Note: the PDK is modified. The flow below ran on ASAP7 with modified .lib files, in which the cells' delays, pin capacitances and power were randomly rescaled. The results are therefore not those of the original ASAP7. The other PDK files (.lef, .gds, wire RC) are unchanged.

File: src/rtl/instruction_fetch_unit.sv
// Instruction fetch unit: owns the PC, reads instruction memory, buffers
// fetched words in a 2-entry FIFO for decode, and provides an idle-time loader.
module instruction_fetch_unit #(
  parameter int unsigned         ADDR_W    = 64,
  parameter int unsigned         DATA_W    = 64,
  parameter int unsigned         MEM_DEPTH = 1024,
  parameter logic [ADDR_W-1:0]   RESET_PC  = '0,
  parameter int unsigned         PC_STEP   = 1
) (
  input  logic              clk,
  input  logic              rst_n,
  input  logic              start,
  input  logic              halt,
  input  logic              redirect_valid,
  input  logic [ADDR_W-1:0] redirect_pc,
  input  logic              load_valid,
  input  logic [ADDR_W-1:0] load_addr,
  input  logic [DATA_W-1:0] load_data,
  output logic              mem_enable,
  output logic              mem_read,
  output logic [ADDR_W-1:0] mem_address,
  output logic [DATA_W-1:0] mem_data_in,
  input  logic [DATA_W-1:0] mem_data_out,
  output logic              inst_valid,
  input  logic              inst_ready,
  output logic [DATA_W-1:0] inst_data,
  output logic [ADDR_W-1:0] inst_pc,
  output logic              busy,
  output logic              fault
);

  localparam logic [ADDR_W-1:0] STEP  = ADDR_W'(PC_STEP);
  localparam logic [ADDR_W-1:0] DEPTH = ADDR_W'(MEM_DEPTH);

  typedef enum logic [1:0] {
    S_IDLE,
    S_RUN,
    S_DRAIN
  } state_t;

  state_t            r_state;
  logic [ADDR_W-1:0] r_pc;
  logic              r_fault;
  logic              r_hpend;
  logic              r_fl;
  logic [ADDR_W-1:0] r_fl_pc;
  logic [ADDR_W-1:0] r_q_pc   [2];
  logic [DATA_W-1:0] r_q_data [2];
  logic              r_rd;
  logic              r_wr;
  logic [1:0]        r_cnt;

  logic              w_redir;
  logic              w_pop;
  logic              w_push;
  logic [2:0]        w_occ;
  logic              w_try;
  logic              w_oob;
  logic              w_issue;
  logic              w_load;
  logic              w_halt;

  assign w_redir = redirect_valid & (r_state != S_IDLE);
  assign w_pop   = (r_cnt != 2'd0) & inst_ready & ~w_redir;
  assign w_push  = r_fl & ~w_redir;
  // Occupancy counts the slot freed by this cycle's pop to sustain 1/cycle.
  assign w_occ   = 3'(r_cnt) + 3'(r_fl) - 3'(w_pop);
  assign w_try   = (r_state == S_RUN) & ~r_fault & ~w_redir
                 & (w_occ < 3'd2);
  assign w_oob   = r_pc >= DEPTH;
  assign w_issue = w_try & ~w_oob;
  assign w_load  = (r_state == S_IDLE) & load_valid & rst_n;
  assign w_halt  = halt | r_hpend;

  assign mem_enable  = w_issue | w_load;
  assign mem_read    = w_issue;
  assign mem_address = w_issue ? r_pc
                     : w_load  ? load_addr
                     : '0;
  assign mem_data_in = w_load ? load_data : '0;

  assign inst_valid = r_cnt != 2'd0;
  assign inst_data  = inst_valid ? r_q_data[r_rd] : '0;
  assign inst_pc    = inst_valid ? r_q_pc[r_rd] : '0;
  assign busy       = r_state != S_IDLE;
  assign fault      = r_fault;

  always_ff @(posedge clk or negedge rst_n) begin
    if (!rst_n) begin
      r_state     <= S_IDLE;
      r_pc        <= RESET_PC;
      r_fault     <= 1'b0;
      r_hpend     <= 1'b0;
      r_fl        <= 1'b0;
      r_fl_pc     <= '0;
      r_q_pc[0]   <= '0;
      r_q_pc[1]   <= '0;
      r_q_data[0] <= '0;
      r_q_data[1] <= '0;
      r_rd        <= 1'b0;
      r_wr        <= 1'b0;
      r_cnt       <= 2'd0;
    end else begin
      r_hpend <= 1'b0;
      unique case (r_state)
        S_IDLE: begin
          if (start) r_state <= S_RUN;
        end
        S_RUN: begin
          if (w_halt) begin
            if (w_redir) r_hpend <= 1'b1;
            else         r_state <= S_DRAIN;
          end
        end
        S_DRAIN: begin
          if (!r_fl && r_cnt == 2'd0) r_state <= S_IDLE;
        end
        default: r_state <= S_IDLE;
      endcase

      if (w_redir) begin
        r_pc    <= redirect_pc;
        r_fault <= 1'b0;
      end else if (w_try && w_oob) begin
        r_fault <= 1'b1;
      end else if (w_issue) begin
        r_pc <= r_pc + STEP;
      end

      r_fl <= w_issue;
      if (w_issue) r_fl_pc <= r_pc;

      if (w_redir) begin
        r_cnt <= 2'd0;
        r_rd  <= 1'b0;
        r_wr  <= 1'b0;
      end else begin
        if (w_push) begin
          r_q_pc[r_wr]   <= r_fl_pc;
          r_q_data[r_wr] <= mem_data_out;
          r_wr           <= ~r_wr;
        end
        if (w_pop) r_rd <= ~r_rd;
        r_cnt <= r_cnt + {1'b0, w_push} - {1'b0, w_pop};
      end
    end
  end

endmodule

File: config.mk
export PLATFORM = asap7
export DESIGN_NAME = instruction_fetch_unit
export DESIGN_NICKNAME = d
export VERILOG_FILES = /design/src/rtl/instruction_fetch_unit.sv
export SDC_FILE = /design/constraint.sdc
export NUM_CORES = 1
export LEC_CHECK = 0
export ABC_AREA = 1
export BUFFER_PORTS_ARGS = -buffer_cell BUFx4_ASAP7_75t_R
export CORE_MARGIN = 0.75
export CORE_UTILIZATION = 60
export CORNER = TC
export CTS_CLUSTER_DIAMETER = 20
export DETAILED_ROUTE_END_ITERATION = 12
export GPL_TIMING_DRIVEN = 0
export HOLD_SLACK_MARGIN = 2.0
export PLACE_DENSITY = 0.88
export SLEW_MARGIN = 30
export SYNTH_ARGS = -nofsm -noshare
export SYNTH_HDL_FRONTEND = slang
export SYNTH_SLANG_ARGS = --single-unit
export TC_NLDM_LIB_FILES = /design/modified/asap7sc7p5t_AO_RVT_TT_nldm_211120.lib /design/modified/asap7sc7p5t_INVBUF_RVT_TT_nldm_220122.lib /design/modified/asap7sc7p5t_OA_RVT_TT_nldm_211120.lib /design/modified/asap7sc7p5t_SIMPLE_RVT_TT_nldm_211120.lib /design/modified/asap7sc7p5t_SEQ_RVT_TT_nldm_220123.lib
File: constraint.sdc
# times in ps, capacitances in fF
create_clock -name clk -period 670 [get_ports clk]
set_clock_uncertainty 10 [all_clocks]
set_input_delay 134 -clock clk [delete_from_list [all_inputs] [get_ports clk]]
set_output_delay 134 -clock clk [all_outputs]
set_load 3 [all_outputs]
File: asap7_excerpts/config.mk
# From asap7/config.mk (excerpt)
# A value set with ?= is a default, which the design's own settings replace.
export DONT_USE_CELLS          = *x1p*_ASAP7* *xp*_ASAP7*
export DONT_USE_CELLS          += SDF* ICG*
export MIN_ROUTING_LAYER       ?= M2
export MIN_CLK_ROUTING_LAYER   ?= M4
export MAX_ROUTING_LAYER       ?= M7
File: asap7_excerpts/tech.lef
# From asap7/lef/asap7_tech_1x_201209.lef (excerpt)
LAYER M2
  TYPE ROUTING ;
  DIRECTION HORIZONTAL ;
  WIDTH 0.018 ;
  PITCH 0.045 0.036 ;
END M2
LAYER M3
  TYPE ROUTING ;
  DIRECTION VERTICAL ;
  PITCH 0.036 ;
  WIDTH 0.018 ;
END M3
LAYER M4
  TYPE ROUTING ;
  DIRECTION HORIZONTAL ;
  PITCH 0.048 ;
  WIDTH 0.024 ;
END M4
LAYER M5
  TYPE ROUTING ;
  DIRECTION VERTICAL ;
  PITCH 0.048 ;
  WIDTH 0.024 ;
END M5
LAYER M6
  TYPE ROUTING ;
  DIRECTION HORIZONTAL ;
  PITCH 0.064 ;
  WIDTH 0.032 ;
END M6
LAYER M7
  TYPE ROUTING ;
  DIRECTION VERTICAL ;
  PITCH 0.064 ;
  WIDTH 0.032 ;
  TYPE ROUTING ;
  DIRECTION VERTICAL ;
END M7
# From asap7/lef/asap7sc7p5t_28_R_1x_220121a.lef (excerpt)
SITE asap7sc7p5t
  CLASS CORE ;
  SIZE 0.054 BY 0.270 ;
END asap7sc7p5t
File: asap7_excerpts/setRC.tcl
# From asap7/setRC.tcl (excerpt)
# kohm/um and fF/um, for estimates until the routed wires are extracted.
set_layer_rc -layer M2 -resistance 4.62311E-02 -capacitance 1.84542E-01
set_layer_rc -layer M3 -resistance 3.63251E-02 -capacitance 1.53955E-01
set_layer_rc -layer M4 -resistance 2.03083E-02 -capacitance 1.89434E-01
set_layer_rc -layer M5 -resistance 1.93005E-02 -capacitance 1.71593E-01
set_layer_rc -layer M6 -resistance 1.18619E-02 -capacitance 1.76146E-01
set_layer_rc -layer M7 -resistance 1.25311E-02 -capacitance 1.47030E-01
set_wire_rc -signal -resistance 3.23151E-02 -capacitance 1.73323E-01
set_wire_rc -clock -resistance 5.13971E-02 -capacitance 1.44549E-01
File: asap7_excerpts/modified/cells.lib
/* modified .lib (not the original values) */
/* Excerpt of the modified library that the flow read. It holds, for a selection of cell families,
   the type with the most total area after synthesis (run 1). Some cells of the worst setup path
   after synthesis (run 1) are included. Some of that path's arcs have their delay table, with only
   the index points near the path's slews and loads. Further tables are examples, with their first
   few index points only. Units and nominal conditions, the same in each file, are given once.
   Everything else is left out. */
/* /design/modified/asap7sc7p5t_AO_RVT_TT_nldm_211120.lib (modified) */
library (asap7sc7p5t_AO_RVT_TT_nldm_211120) {
  delay_model : table_lookup;
  capacitive_load_unit (1,ff);
  leakage_power_unit : "1pW";
  time_unit : "1ps";
  voltage_unit : "1V";
  nom_voltage : 0.7;
  lu_table_template (delay_template_7x7_x1) {
    variable_1 : input_net_transition;
    variable_2 : total_output_net_capacitance;
  }
  power_lut_template (power_template_7x7_x1) {
    variable_1 : input_transition_time;
    variable_2 : total_output_net_capacitance;
  }
  cell (AO21x1_ASAP7_75t_R) {
    area : 0.08748;
    leakage_power () {
      value : 105.56;
    }
    pin (Y) {
      direction : output;
      function : "(A1 * A2) + (B)";
      internal_power () {
        related_pin : "B";
        when : "(!A1 * !A2)";
        rise_power (power_template_7x7_x1) {
          index_1 ("5, 10");
          index_2 ("0.72, 1.44, 2.88");
          values ( \
            "0.0727718, 0.0756907, 0.0780804", \
            "0.0697766, 0.0725306, 0.0750082" \
          );
        }
      }
    }
    pin (A1) {
      direction : input;
      capacitance : 0.483742;
    }
    pin (A2) {
      direction : input;
      capacitance : 0.495917;
    }
    pin (B) {
      direction : input;
      capacitance : 0.496541;
    }
  }
  cell (AOI21x1_ASAP7_75t_R) {
    area : 0.11664;
    pin (Y) {
      direction : output;
      function : "(!A1 * !B) + (!A2 * !B)";
      timing () {
        related_pin : "A1";
        timing_sense : negative_unate;
        timing_type : combinational;
        cell_fall (delay_template_7x7_x1) {
          index_1 ("20, 40");
          index_2 ("1.44, 2.88");
          values ( \
            "22.1657, 28.6387", \
            "28.8793, 37.334" \
          );
        }
      }
    }
    pin (A1) {
      direction : input;
      capacitance : 0.967892;
    }
    pin (A2) {
      direction : input;
      capacitance : 0.838061;
    }
    pin (B) {
      direction : input;
      capacitance : 0.986902;
    }
  }
}
/* /design/modified/asap7sc7p5t_INVBUF_RVT_TT_nldm_220122.lib (modified) */
library (asap7sc7p5t_INVBUF_RVT_TT_nldm_211120) {
  lu_table_template (delay_template_7x7_x1) {
    variable_1 : input_net_transition;
    variable_2 : total_output_net_capacitance;
  }
  cell (BUFx2_ASAP7_75t_R) {
    area : 0.0729;
    leakage_power () {
      value : 154.161;
    }
    pin (Y) {
      direction : output;
      function : "A";
      timing () {
        related_pin : "A";
        timing_sense : positive_unate;
        timing_type : combinational;
        cell_fall (delay_template_7x7_x1) {
          index_1 ("5, 10, 20, 40, 80");
          index_2 ("2.88, 5.76, 11.52");
          values ( \
            "18.9356, 23.5668, 32.0837", \
            "20.4377, 25.0695, 33.5868", \
            "23.6008, 28.1736, 36.7807", \
            "29.411, 34.061, 42.6126", \
            "37.4393, 42.3287, 50.9726" \
          );
        }
      }
    }
    pin (A) {
      direction : input;
      capacitance : 0.406052;
    }
  }
  cell (INVx1_ASAP7_75t_R) {
    area : 0.04374;
    leakage_power () {
      value : 43.485;
    }
    pin (Y) {
      direction : output;
      function : "!A";
    }
    pin (A) {
      direction : input;
      capacitance : 0.706718;
    }
  }
  cell (INVx3_ASAP7_75t_R) {
    area : 0.0729;
    pin (Y) {
      direction : output;
      function : "!A";
      timing () {
        related_pin : "A";
        timing_sense : negative_unate;
        timing_type : combinational;
        cell_fall (delay_template_7x7_x1) {
          index_1 ("40, 80, 160");
          index_2 ("1.44, 2.88, 5.76");
          values ( \
            "16.8975, 22.5093, 30.9847", \
            "21.8201, 29.6434, 41.4329", \
            "27.9825, 38.6382, 54.9208" \
          );
        }
      }
    }
    pin (A) {
      direction : input;
      capacitance : 2.01422;
    }
  }
}
/* /design/modified/asap7sc7p5t_OA_RVT_TT_nldm_211120.lib (modified) */
library (asap7sc7p5t_OA_RVT_TT_nldm_211120) {
  lu_table_template (delay_template_7x7_x1) {
    variable_1 : input_net_transition;
    variable_2 : total_output_net_capacitance;
  }
  power_lut_template (power_template_7x7_x1) {
    variable_1 : input_transition_time;
    variable_2 : total_output_net_capacitance;
  }
  cell (OA21x2_ASAP7_75t_R) {
    area : 0.10206;
    leakage_power () {
      value : 190.27;
    }
    pin (Y) {
      direction : output;
      function : "(A1 * B) + (A2 * B)";
      internal_power () {
        related_pin : "B";
        when : "(!A1 * A2)";
        rise_power (power_template_7x7_x1) {
          index_1 ("5, 10, 20");
          index_2 ("1.44, 2.88");
          values ( \
            "0.142455, 0.149339", \
            "0.139418, 0.146094", \
            "0.135986, 0.139076" \
          );
        }
      }
    }
    pin (A1) {
      direction : input;
      capacitance : 0.416013;
    }
    pin (A2) {
      direction : input;
      capacitance : 0.438668;
    }
    pin (B) {
      direction : input;
      capacitance : 0.42949;
    }
  }
  cell (OAI21x1_ASAP7_75t_R) {
    area : 0.11664;
    pin (Y) {
      direction : output;
      function : "(!A1 * !A2) + (!B)";
      timing () {
        related_pin : "A2";
        timing_sense : negative_unate;
        timing_type : combinational;
        cell_rise (delay_template_7x7_x1) {
          index_1 ("10, 20, 40");
          index_2 ("1.44, 2.88, 5.76");
          values ( \
            "14.3896, 19.9814, 31.0538", \
            "17.0366, 22.6275, 33.7097", \
            "21.1978, 27.6292, 39.0009" \
          );
        }
      }
    }
    pin (A1) {
      direction : input;
      capacitance : 0.8343;
    }
    pin (A2) {
      direction : input;
      capacitance : 0.714373;
    }
    pin (B) {
      direction : input;
      capacitance : 0.938018;
    }
  }
}
/* /design/modified/asap7sc7p5t_SIMPLE_RVT_TT_nldm_211120.lib (modified) */
library (asap7sc7p5t_SIMPLE_RVT_TT_nldm_211120) {
  lu_table_template (delay_template_7x7_x1) {
    variable_1 : input_net_transition;
    variable_2 : total_output_net_capacitance;
  }
  cell (AND2x2_ASAP7_75t_R) {
    area : 0.08748;
    leakage_power () {
      value : 181.241;
    }
    pin (Y) {
      direction : output;
      function : "(A * B)";
      timing () {
        related_pin : "A";
        timing_sense : positive_unate;
        timing_type : combinational;
        cell_rise (delay_template_7x7_x1) {
          index_1 ("5, 10");
          index_2 ("1.44, 2.88");
          values ( \
            "32.5719, 38.5781", \
            "34.6022, 40.5903" \
          );
        }
      }
    }
    pin (A) {
      direction : input;
      capacitance : 0.381828;
    }
    pin (B) {
      direction : input;
      capacitance : 0.415794;
    }
  }
  cell (NAND2x1_ASAP7_75t_R) {
    area : 0.08748;
    leakage_power () {
      value : 113.132;
    }
    pin (Y) {
      direction : output;
      function : "(!A) + (!B)";
    }
    pin (A) {
      direction : input;
      capacitance : 0.752539;
    }
    pin (B) {
      direction : input;
      capacitance : 0.752652;
    }
  }
  cell (NAND2x2_ASAP7_75t_R) {
    area : 0.1458;
    pin (Y) {
      direction : output;
      function : "(!A) + (!B)";
      timing () {
        related_pin : "A";
        timing_sense : negative_unate;
        timing_type : combinational;
        cell_rise (delay_template_7x7_x1) {
          index_1 ("10, 20");
          index_2 ("2.88, 5.76, 11.52");
          values ( \
            "17.2456, 24.0235, 37.2298", \
            "21.4935, 28.2163, 41.4546" \
          );
        }
      }
    }
    pin (A) {
      direction : input;
      capacitance : 1.46076;
    }
    pin (B) {
      direction : input;
      capacitance : 1.55004;
    }
  }
  cell (NOR2x1_ASAP7_75t_R) {
    area : 0.08748;
    leakage_power () {
      value : 87.8072;
    }
    pin (Y) {
      direction : output;
      function : "(!A * !B)";
    }
    pin (A) {
      direction : input;
      capacitance : 0.730993;
    }
    pin (B) {
      direction : input;
      capacitance : 0.742541;
    }
  }
  cell (NOR2x2_ASAP7_75t_R) {
    area : 0.1458;
    pin (Y) {
      direction : output;
      function : "(!A * !B)";
      timing () {
        related_pin : "B";
        timing_sense : negative_unate;
        timing_type : combinational;
        cell_rise (delay_template_7x7_x1) {
          index_1 ("20, 40");
          index_2 ("1.44, 2.88, 5.76");
          values ( \
            "19.5123, 25.1357, 34.2067", \
            "24.8416, 32.1782, 43.8799" \
          );
        }
      }
    }
    pin (A) {
      direction : input;
      capacitance : 1.40948;
    }
    pin (B) {
      direction : input;
      capacitance : 1.49711;
    }
  }
  cell (OR3x1_ASAP7_75t_R) {
    area : 0.08748;
    leakage_power () {
      value : 122.495;
    }
    pin (Y) {
      direction : output;
      function : "(A) + (B) + (C)";
      timing () {
        related_pin : "A";
        timing_sense : positive_unate;
        timing_type : combinational;
        cell_rise (delay_template_7x7_x1) {
          index_1 ("5, 10, 20");
          index_2 ("0.72, 1.44, 2.88");
          values ( \
            "15.6995, 19.3107, 26.1732", \
            "17.6769, 21.2812, 28.1546", \
            "21.0694, 24.6824, 31.5633" \
          );
        }
      }
    }
    pin (A) {
      direction : input;
      capacitance : 0.567849;
    }
    pin (B) {
      direction : input;
      capacitance : 0.53094;
    }
    pin (C) {
      direction : input;
      capacitance : 0.531214;
    }
  }
  cell (TIEHIx1_ASAP7_75t_R) {
    area : 0.04374;
    leakage_power () {
      value : 0.850528;
    }
    pin (H) {
      direction : output;
      function : "1";
    }
  }
  cell (XOR2x2_ASAP7_75t_R) {
    area : 0.16038;
    leakage_power () {
      value : 287.154;
    }
    pin (Y) {
      direction : output;
      function : "(A * !B) + (!A * B)";
      timing () {
        related_pin : "A";
        timing_sense : positive_unate;
        timing_type : combinational;
        when : "!B";
        cell_rise (delay_template_7x7_x1) {
          index_1 ("5, 10, 20");
          index_2 ("1.44, 2.88");
          values ( \
            "37.6276, 44.0091", \
            "39.5981, 45.9752", \
            "43.2518, 49.5991" \
          );
        }
      }
    }
    pin (A) {
      direction : input;
      capacitance : 0.930045;
    }
    pin (B) {
      direction : input;
      capacitance : 0.981751;
    }
  }
}
/* /design/modified/asap7sc7p5t_SEQ_RVT_TT_nldm_220123.lib (modified) */
library (asap7sc7p5t_SEQ_RVT_TT_nldm_220123) {
  lu_table_template (delay_template_7x7) {
    variable_1 : input_net_transition;
    variable_2 : total_output_net_capacitance;
  }
  power_lut_template (passive_power_template_7x1) {
    variable_1 : input_transition_time;
  }
  cell (DFFASRHQNx1_ASAP7_75t_R) {
    area : 0.37908;
    leakage_power () {
      value : 285.669;
    }
    pin (QN) {
      direction : output;
      function : "IQN";
      timing () {
        related_pin : "CLK";
        timing_sense : non_unate;
        timing_type : rising_edge;
        cell_rise (delay_template_7x7) {
          index_1 ("5, 10, 20");
          index_2 ("0.72, 1.44");
          values ( \
            "65.1332, 71.7202", \
            "67.3236, 73.9084", \
            "71.5849, 78.1917" \
          );
        }
      }
    }
    pin (CLK) {
      direction : input;
      capacitance : 0.518447;
      internal_power () {
        when : "(!D * !RESETN * !SETN * !QN)";
        rise_power (passive_power_template_7x1) {
          index_1 ("5, 10");
          values ( \
            "0.146858, 0.145259" \
          );
        }
      }
    }
    pin (D) {
      direction : input;
      capacitance : 0.62908;
    }
    pin (RESETN) {
      direction : input;
      capacitance : 0.828565;
    }
    pin (SETN) {
      direction : input;
      capacitance : 1.20898;
    }
    ff (IQN,IQNN) {
      clear : "!SETN";
      clocked_on : "CLK";
      next_state : "!D";
      preset : "!RESETN";
    }
  }
}
Results with the modified .lib:
Use of the excerpt's cells after synthesis (run 1) --
Cells by type:
- DFFASRHQNx1 | count 393, area 148.978 um^2
- OA21x2 | count 259, area 26.434 um^2
- AO21x1 | count 264, area 23.095 um^2
- AND2x2 | count 246, area 21.520 um^2
- BUFx2 | count 273, area 19.902 um^2
- INVx1 | count 370, area 16.184 um^2
- NOR2x1 | count 159, area 13.909 um^2
- NAND2x1 | count 96, area 8.398 um^2
- OAI21x1 | count 42, area 4.899 um^2
- XOR2x2 | count 5, area 0.802 um^2
- OR3x1 | count 7, area 0.612 um^2
- NAND2x2 | count 3, area 0.437 um^2
- AOI21x1 | count 3, area 0.350 um^2
- NOR2x2 | count 2, area 0.292 um^2
- INVx3 | count 2, area 0.146 um^2
- TIEHIx1 | count 1, area 0.044 um^2
- other types (12) | count 166, area 18.342 um^2
- total | count 2291, area 304.343 um^2

Cell delays on the worst setup path before layout (run 1) --
OpenSTA, ideal clock, no wires.
Launch: path type input -> output, arrival at the input port 134.0 ps
Arc by arc:
- BUFx2 | pins A -> Y, edge in and out fall -> fall, slew at the input 0.0 ps, output load 4.01 fF, cell delay 19.3 ps, output arrival 153.3 ps
- NAND2x2 | pins A -> Y, edge in and out fall -> rise, slew at the input 15.8 ps, output load 6.26 fF, cell delay 27.6 ps, output arrival 180.9 ps
- INVx3 | pins A -> Y, edge in and out rise -> fall, slew at the input 41.6 ps, output load 4.94 fF, cell delay 29.0 ps, output arrival 209.8 ps
- OAI21x1 | pins A2 -> Y, edge in and out fall -> rise, slew at the input 32.2 ps, output load 1.71 fF, cell delay 20.7 ps, output arrival 230.5 ps
- AOI21x1 | pins A1 -> Y, edge in and out rise -> fall, slew at the input 25.9 ps, output load 1.49 fF, cell delay 24.4 ps, output arrival 255.0 ps
- NOR2x2 | pins B -> Y, edge in and out fall -> rise, slew at the input 30.0 ps, output load 4.86 fF, cell delay 35.8 ps, output arrival 290.8 ps
- NAND2x1 | pins B -> Y, edge in and out rise -> fall, slew at the input 46.9 ps, output load 2.78 fF, cell delay 27.5 ps, output arrival 318.2 ps
- BUFx2 | pins A -> Y, edge in and out fall -> fall, slew at the input 33.1 ps, output load 7.41 fF, cell delay 34.5 ps, output arrival 352.7 ps
- OAI22x1 | pins A1 -> Y, edge in and out fall -> rise, slew at the input 25.9 ps, output load 3.00 fF, cell delay 24.6 ps, output arrival 377.3 ps
At the end point: arrival time 377.3 ps, required time 526.0 ps, path slack 148.7 ps

Results with the modified .lib:
==> run metrics, run 1 <==
startpoint types input pin; drt first pass iters 4; CTS sink cnt 393; drt wl/cell 2.20 µm; Non-Filler Instances ~3400; Fill cells 2378; root buf cell BUFx8; core area around 500 µm²; I/O pin cnt 524; #FFs+latches synth roughly 400; Area Overhead vs Synth 29.2%; vias per cell between 6 and 7; htree depth 1; crit-path most repeated cell BUFx2; post-synth top area share 0.490; RD Place Congestion 0.727; endpoints failing hold 0; CP Max Fanout 92; Netlist cell types 28; Slew @ Worst Pin 304 ps; CTS Buf Count 27; clock power share 0.206; most common cell after layout, fill and taps aside BUFx4; min Tclk post-route 676 ps; Initial Utilization 0.605; die area 577 µm²; Synth area leaders DFFASRHQNx1 49%, OA21x2 8.7%, AO21x1 7.6%; die height 24.0 µm; Setup crit end kind output pin; WP data required between 500 and 600 ps; vias in the first global route between 20000 and 25000; Syn Area/Cell 0.133 µm²; Hold Crit Class input pin to async pin; worst vdd ir 3060 µV; Post-Syn Area about 300 µm²; Net Sw Frac 0.469; Worst-path clk slew 13 ps; dpl cells ~3400; final worst slack -5.86 ps; commonest cells after routing, fill and taps aside 521 x BUFx4, 393 x DFFASRHQNx1, 393 x TIEHIx1, 370 x INVx1, 273 x BUFx2; internal power 1090 µW; fin crit share 1.01; gr ovfl total 0; Pins Over Slew Limit 0; Total Routing Usage GR 0.155; row count 83; failing checks setup timing; DPL Wire Length just under 6 mm; largest net degree at the start of global routing between 100 and 150; Sw Pwr a little under 1000 µW; CP cell instances BUFx12, BUFx24, BUFx16f, AND3x4, BUFx2, INVx1, BUFx2, OAI22x1, BUFx4; Final Setup Violations 11; CTS Hold Bufs 0; nets 3505; first-pass GRT wire length roughly 12 mm; critical path data arrival time 532 ps; Clock Latency Late Sink 81 ps; Crit-path slowest cell BUFx16f; number of port buffers 522; Synth area leader DFFASRHQNx1; Initial DRC Count 471; final instance area around 400 µm²; Combinational Power Share 0.582; Leakage 0.356 µW; Die X around 24 µm; unrepaired setup endpoints after global routing false; Post-DP Area 381 µm²; Antenna Cells 0; status complete, but fails checks; maxcap violations 0; hold_ws between 20 and 30 ps; Max stage delay on crit path 56 ps; Synth warnings 1; Total Wirelength 7.53 mm; Final Util 0.781; Cell Pwr Density about 5200 nW/µm²; via count 23198; register share of total power 0.212; sequential fraction of the synthesis area 0.490; Fmax roughly 1500 MHz; Crit Path Category input pin to output pin; CTS tree done; DRC 0; antenna viol nets, final 0; Synth Instances 2291; share of cells above drive strength 1 0.450; Slew HR 0.0506; clk buf depth 3
[power groups by stage]
stage	sequential (µW)	combinational [µW]	clock (µW)
global placement	442	1170	0
finish	435	1190	421
global route	440	1250	444
detailed placement	442	1190	0
floorplan	434	861	0
CTS	435	1190	422
[registers in the layout, indices dropped and copies added (netlist names)]
name / flops
r_cnt: 2
r_fl_pc: 64
r_pc: 64
r_hpend: 1
r_fl: 1
r_rd: 1
r_wr: 1
fault: 1
r_q_pc: 128
r_q_data: 128
r_state: 2
[synthesized netlist by cell type]
library cell,number
DFFASRHQNx1,393
INVx1,370
BUFx2,273
AO21x1,264
OA21x2,259
AND2x2,246
NOR2x1,159
NAND2x1,96
AO21x2,57
OAI22x1,51
OAI21x1,42
INVx2,30
NAND3x1,9
OR3x1,7
BUFx3,6
XOR2x2,5
AND3x1,4
OR4x1,4
AOI21x1,3
NAND2x2,3
INVx3,2
NOR2x2,2
AO22x1,1
BUFx5,1
BUFx6f,1
OA211x2,1
OR3x2,1
TIEHIx1,1
[cell type report]
type	count	area [µm²]	share of cell area
well taps	166	4.84	0.0123
clock buffers	38	9.86	0.0251
clock inverters	10	0.948	0.00241
tie cells	393	17.2	0.0437
repair buffers	530	55.9	0.142
inverters	402	18.1	0.0460
flip-flops and latches	393	149	0.379
multi-input cells	1214	117	0.297
plain buffers	281	20.7	0.0526
[path summary, 6_finish.rpt]
path / slack (ps) / to / cells past startpoint / start
max: -6 / mem_address[8] / 9 / rst_n
min: 29 / r_q_data[74] / 1 / rst_n
max reg2reg: 226 / r_fl_pc[35] / 9 / r_state[1]
min reg2reg: 57 / r_pc[22] / 1 / r_pc[22]
max in group asynchronous: 384 / r_pc[13] / 3 / rst_n
min in group clk: 57 / r_pc[22] / 1 / r_pc[22]
[metrics by stage]
stage	total power (µW)	worst slack, ps	TNS (ps)
floorplan	1290	149	0
global placement	1610	-302	-36497
detailed placement	1630	48.8	0
CTS	2050	11.5	0
global route	2130	5.90	0
finish	2050	-5.86	-34.2
[worst max-delay path: cells and delay by family]
| kind | cells | cell delay [ps] |
|---|---|---|
| AOI/OAI and AO/OA | 1 | 18 |
| buffers and inverters | 7 | 235 |
| and+or+nand+nor | 1 | 55 |
[metal layers]
layer | vias to the layer above | wire length, µm | global-route usage
M1 | 8475 | - | -
M7 | - | 0 | 0
M3 | 2081 | 3500 | 0.302
M6 | 6 | 27 | 0.00531
M4 | 343 | 1270 | 0.0595
M5 | 4 | 245 | 0.0304
M2 | 12289 | 2480 | 0.372
[logic make-up after synthesis]
family / count (synthesis) / share of synthesized area
buf+inv: 683 / 0.127
compound gates: 678 / 0.224
simple gates: 531 / 0.156
flops: 393 / 0.490
xor+xnor: 5 / 0.00263
other cells: 1 / 0.000144
[what timing repair did]
| action | 4_1_cts | 5_1_grt |
|---|---|---|
| endpoints found under the setup margin | 0 | 120 |
| setup buffers | 0 | 1 |
| resized for setup | 0 | 2 |
No activity file was read; power rests on OpenSTA's default activity.
==> run 2, diff against run 1 <==
--- a/config.mk
+++ b/config.mk
@@ -5,7 +5,6 @@
 export SDC_FILE = /design/constraint.sdc
 export NUM_CORES = 1
 export LEC_CHECK = 0
-export ABC_AREA = 1
 export BUFFER_PORTS_ARGS = -buffer_cell BUFx4_ASAP7_75t_R
 export CORE_MARGIN = 0.75
 export CORE_UTILIZATION = 60
Results with the modified .lib:
==> run metrics, run 2 <==
status complete, but fails checks; failing checks setup timing; DPL Wire Length 6.00 mm; top-count cell post-synth DFFASRHQNx1; Antenna Cells 0; Synth area leader DFFASRHQNx1; Total Routing Usage GR 0.165; unrepaired setup endpoints after global routing true; M4 WL approximately 1.1 mm; Post-DP Area 370 µm²; Pins Over Slew Limit 0; number of port buffers ~520; Slew HR 0.301; GR Util M3 0.361; top post-synthesis cells by count 393 x DFFASRHQNx1, 345 x BUFx2, 252 x AND2x2, 207 x NAND2x1, 188 x AO21x1; #FFs+latches synth 393; final worst slack -5.74 ps; hold_ws 29.1 ps; Synth warnings 1; clk buf depth 3; row count 81; CP cell instances AND4x1, AND5x1, AND4x1, AND3x1, BUFx6f, AND2x4, BUFx6f, AO22x1, BUFx4f; worst vdd ir 2780 µV; Worst R2R Start r_pc[51]; root buf cell BUFx8; min Tclk post-route 676 ps; Clock Latency Late Sink 84 ps; grt M4 use 0.0551; Setup crit end kind output pin; CTS Buf Count 28; largest net degree at the start of global routing 95; Total Wirelength 7.72 mm; GR peak layer M3; most common cell after layout, fill and taps aside BUFx4; share of cells above drive strength 1 0.468; Hold Crit Class input pin to async pin; Largest regs r_q_data x128, r_q_pc x128; die height 23.6 µm; Final Util 0.793; origin of the worst setup path r_pc[51]; Leakage 0.402 µW; Worst path top cell family by delay simple AND/OR/NAND/NOR gates; nets 3301; DRC 0; M3 routed WL 4.02 mm; Final Setup Violations 10; final instance area 383 µm²; Cell Pwr Density between 3000 and 4000 nW/µm²; sequential fraction of the synthesis area 0.508; Initial Utilization 0.607; antenna viol nets, final 0; Synth Instances roughly 2100; CTS tree done; fin crit share 1.01; Slew @ Worst Pin 224 ps; via count between 20000 and 25000; first-pass GRT wire length 11.7 mm; Syn Area/Cell 0.142 µm²; WP buf/inv 3; I/O pin cnt 524; CTS sink cnt 393; startpoint types flop; maxcap violations 0; Crit Path Category flop to output pin; vias in the first global route 21240; Fill cells about 2300; Die X 23.6 µm; Initial DRC Count 509; Overall Power between 1000 and 1500 µW; flop2flop setup slack 118 ps; core area approximately 480 µm²; Max stage delay on crit path roughly 77 ps; die area approximately 560 µm²; M2 usage 0.336; Fmax 1480 MHz; drt first pass iters 4; Crit-path slowest cell DFFASRHQNx1; Worst-path clk slew 14 ps; vias per cell 6.98; Post-synth ARST share 1.00; commonest cells after routing, fill and taps aside 511 x BUFx4, 393 x DFFASRHQNx1, 393 x TIEHIx1, 343 x BUFx2, 252 x AND2x2; WP data required 526 ps; RD Place Congestion 0.697; critical path data arrival time 532 ps; drt wl/cell 2.40 µm; gr ovfl total 0; endpoints failing hold 0; post-synth top area share 0.508; Netlist cell types 29; wl on M2 approximately 2.1 mm; CP Max Fanout 6; Post-synth top flop DFFASRHQNx1; Post-Syn Area a little under 300 µm²; CTS Hold Bufs 0; htree depth 1; Synth area leaders DFFASRHQNx1 51%, BUFx2 8.6%, AND2x2 7.5%; Area Overhead vs Synth 30.5%
-- run 2: changes by cell type after synthesis, moves of 16 or more --
cell     change
NOR2x1      +16
OAI21x1     -40
OA211x2    +131
OA21x2     -176
NAND2x1    +111
AOI21x1     +68
BUFx2       +72
INVx1      -220
AO21x1      -76
AO21x2      -56
OAI22x1     -48
INVx2       -30
-- run 2: per-layer routing --
| layer | share of wire | vias to the layer above |
|---|---|---|
| M7 | 0.00026 | - |
| M6 | 0 | 2 |
| M5 | 0.063 | 6 |
| M4 | 0.14 | 394 |
| M3 | 0.52 | 2010 |
| M2 | 0.27 | 12054 |
| M1 | - | 7981 |
-- run 2: logic make-up (layout without fill, tap and decap cells) --
group | Yosys count | after routing | synth area share
flops | 393 | 393 | 0.508
simple gates | 682 | 682 | 0.205
buf+inv | 496 | 1088 | 0.109
xor+xnor | 7 | 7 | 0.00388
other cells | 1 | 393 | 0.000149
compound gates | 493 | 493 | 0.174
-- run 2: cell type report --
type | count | area [µm²] | area share
sequential | 393 | 149 | 0.389
buffer | 346 | 25.4 | 0.0664
clock buffer | 36 | 9.65 | 0.0252
multi-input combinational | 1182 | 113 | 0.294
tap | 162 | 4.72 | 0.0123
clock inverter | 12 | 0.831 | 0.00217
tie | 393 | 17.2 | 0.0449
timing repair buffer | 544 | 57.0 | 0.149
inverter | 150 | 6.56 | 0.0171
-- run 2: metrics by stage --
step / setup WS, ps / TNS [ps] / std cells
3_3_place_gp: -230 / -28350 / 3148
4_1_cts: -1.09 / -1.65 / 3215
2_1_floorplan: 96.1 / 0 / 2464
3_5_place_dp: 33.4 / 0 / 3152
6_report: -5.74 / -39.6 / 3218
5_1_grt: -19.7 / -180 / 3218
-- run 2: power breakdown --
group	leakage, µW	internal (µW)	switching, µW
registers	0.0696	334	34.3
logic	0.315	196	274
clock network	0.0177	162	259
total	0.402	691	567
-- run 2: worst paths after layout --
| check | endpoint | cells after the start |
|---|---|---|
| setup reg to reg | r_pc[3] | 9 |
| hold / removal | r_pc[50] | 1 |
| hold reg to reg | r_q_pc[98] | 1 |
| max in group asynchronous | r_q_data[18] | 4 |
| setup / recovery | mem_address[1] | 9 |
| min in group clk | r_q_pc[98] | 1 |
-- run 2: repair_timing --
action                                  in CTS  in global routing
setup buffers                               15                  3
pin swaps                                   10                  1
endpoints found under the setup margin      10                 10
resized for setup                           24                  6
==> run 3, diff against run 2 <==
--- a/config.mk
+++ b/config.mk
@@ -6,7 +6,7 @@
 export NUM_CORES = 1
 export LEC_CHECK = 0
 export BUFFER_PORTS_ARGS = -buffer_cell BUFx4_ASAP7_75t_R
-export CORE_MARGIN = 0.75
+export CORE_MARGIN = 0.5
 export CORE_UTILIZATION = 60
 export CORNER = TC
 export CTS_CLUSTER_DIAMETER = 20
==> constraint.sdc (replaced) <==
# times in ps, capacitances in fF
create_clock -name clk -period 670 [get_ports clk]
set_clock_uncertainty 10 [all_clocks]
set_input_delay 33.5 -clock clk [delete_from_list [all_inputs] [get_ports clk]]
set_output_delay 33.5 -clock clk [all_outputs]
set_load 3 [all_outputs]
Results with the modified .lib:
==> run metrics, run 3 (synthesized netlist as in run 2, its figures left out) <==
antenna viol nets, final 0; Die X about 23 µm; core area around 480 µm²; setup tns final 0 ps; GR Util M3 0.416; status finished clean; drt wl/cell 2.45 µm; CTS sink cnt just under 400; die height 23.1 µm; crit-path most repeated cell AND4x1; via count 24435; min Tclk post-route 644 ps; Total Wirelength 8.46 mm; Slew @ Worst Pin around 270 ps; Max stage delay on crit path 82 ps; Crit-path slowest cell DFFASRHQNx1; die area 534 µm²; GR peak layer M3; CTS tree done; root buf cell BUFx8; commonest cells after routing, fill and taps aside 601 x BUFx2, 521 x BUFx4, 393 x DFFASRHQNx1, 393 x TIEHIx1, 252 x AND2x2; Total Routing Usage GR 0.187; htree depth 1; WP data required 627 ps; Leakage between 0.4 and 0.5 µW; Largest regs r_q_data x128, r_q_pc x128; wl on M2 2.22 mm; CTS Buf Count 27; maxcap violations 0; vias in the first global route 22977; clk buf depth 3; Hold Crit Class input pin to flop; endpoints failing hold 0; Non-Filler Instances between 3000 and 4000; startpoint types flop; Slew HR 0.169; CP Max Fanout 10; Crit Path Category flop to output pin; most common cell after layout, fill and taps aside BUFx2; fin crit share 0.962; origin of the worst setup path r_pc[53]; number of port buffers between 500 and 600; Pins Over Slew Limit 0; hold_ws 5.28 ps; Clock Latency Late Sink 82 ps; Worst path top cell family by delay simple AND/OR/NAND/NOR gates; Antenna Cells 0; M3 routed WL 4.49 mm; CP cell instances AND4x1, AND5x1, AND4x1, AND3x1, BUFx6f, AND2x4, BUFx2, AO22x1, BUFx4; M2 usage 0.374; grt M4 use 0.0519; Worst-path clk slew 16 ps; largest net degree at the start of global routing 97; row count 81; DPL Wire Length 5.78 mm; DRC 0; Area Overhead vs Synth 36.6%; drt first pass iters 4; M4 WL 1.14 mm; dpl cells 3152; Cell Pwr Density 3270 nW/µm²; critical path data arrival time 601 ps; Fmax 1550 MHz; gr ovfl total 0; vias per cell 7.07; Initial DRC Count between 600 and 700; Initial Utilization 0.609; nets 3539; worst vdd ir 3590 µV; Setup crit end kind output pin; Final Setup Violations 0; I/O pin cnt 524; share of cells above drive strength 1 0.504; Worst R2R Start r_pc[53]; RD Place Congestion 0.714; unrepaired setup endpoints after global routing false; WP buf/inv 3; first-pass GRT wire length about 13 mm; Fill cells 1957; min-delay src redirect_pc[20]
[run 3: area by class of cell]
class                      count  area [µm²]  share of cell area
inverter                     150        6.56              0.0164
buffer                       346        25.3              0.0631
multi-input combinational   1182         113               0.281
clock inverter                 6       0.700             0.00175
sequential                   393         149               0.372
timing repair buffer         783        73.8               0.184
clock buffer                  43        10.9              0.0271
tap                          162        4.72              0.0118
tie                          393        17.2              0.0429
[run 3: path summary, 6_finish.rpt]
check,slack (ps),cells after the start,endpoint
hold reg to reg,66,1,r_q_pc[106]
hold / removal,5,4,r_pc[20]
setup reg to reg,107,8,r_pc[3]
max in group asynchronous,373,8,r_q_data[34]
setup / recovery,26,9,mem_address[3]
min in group asynchronous,10,5,r_pc[32]
[run 3: repair_timing]
| action | in CTS | in global routing |
|---|---|---|
| setup buffers | 0 | 0 |
| hold buffers | 252 | 5 |
| gates resized for setup | 0 | 0 |
| endpoints found under the hold margin | 265 | 57 |
| setup endpoints to repair | 0 | 0 |
[run 3: report_power, final]
group	leakage, µW	internal (µW)	total (µW)	switching [µW]
Combinational	0.330	201	492	291
Sequential	0.0696	333	375	41.1
Clock	0.0195	180	443	262
[run 3: tightest hold or removal path, stage by stage]
cell	delay (ps)
BUFx2	14
BUFx4	21
BUFx2	16
AO21x1	30
[run 3: layer usage]
| metal | vias to the layer above | share of wire |
|---|---|---|
| M4 | 508 | 0.14 |
| M6 | 4 | 0 |
| M3 | 2548 | 0.53 |
| M1 | 8458 | - |
| M7 | - | 0.0015 |
| M5 | 4 | 0.070 |
| M2 | 12913 | 0.26 |
[run 3: through the flow]
| step | total power, µW | area [µm²] | worst slack [ps] | utilization |
|---|---|---|---|---|
| finish | 1310 | 401 | 25.6 | 0.831 |
| global route | 1350 | 401 | 13.5 | 0.831 |
| CTS | 1280 | 400 | 34.8 | 0.831 |
| detailed placement | 832 | 370 | 119 | 0.769 |
| global placement | 826 | 369 | -43.9 | 0.765 |
| floorplan | 673 | 311 | 167 | - |
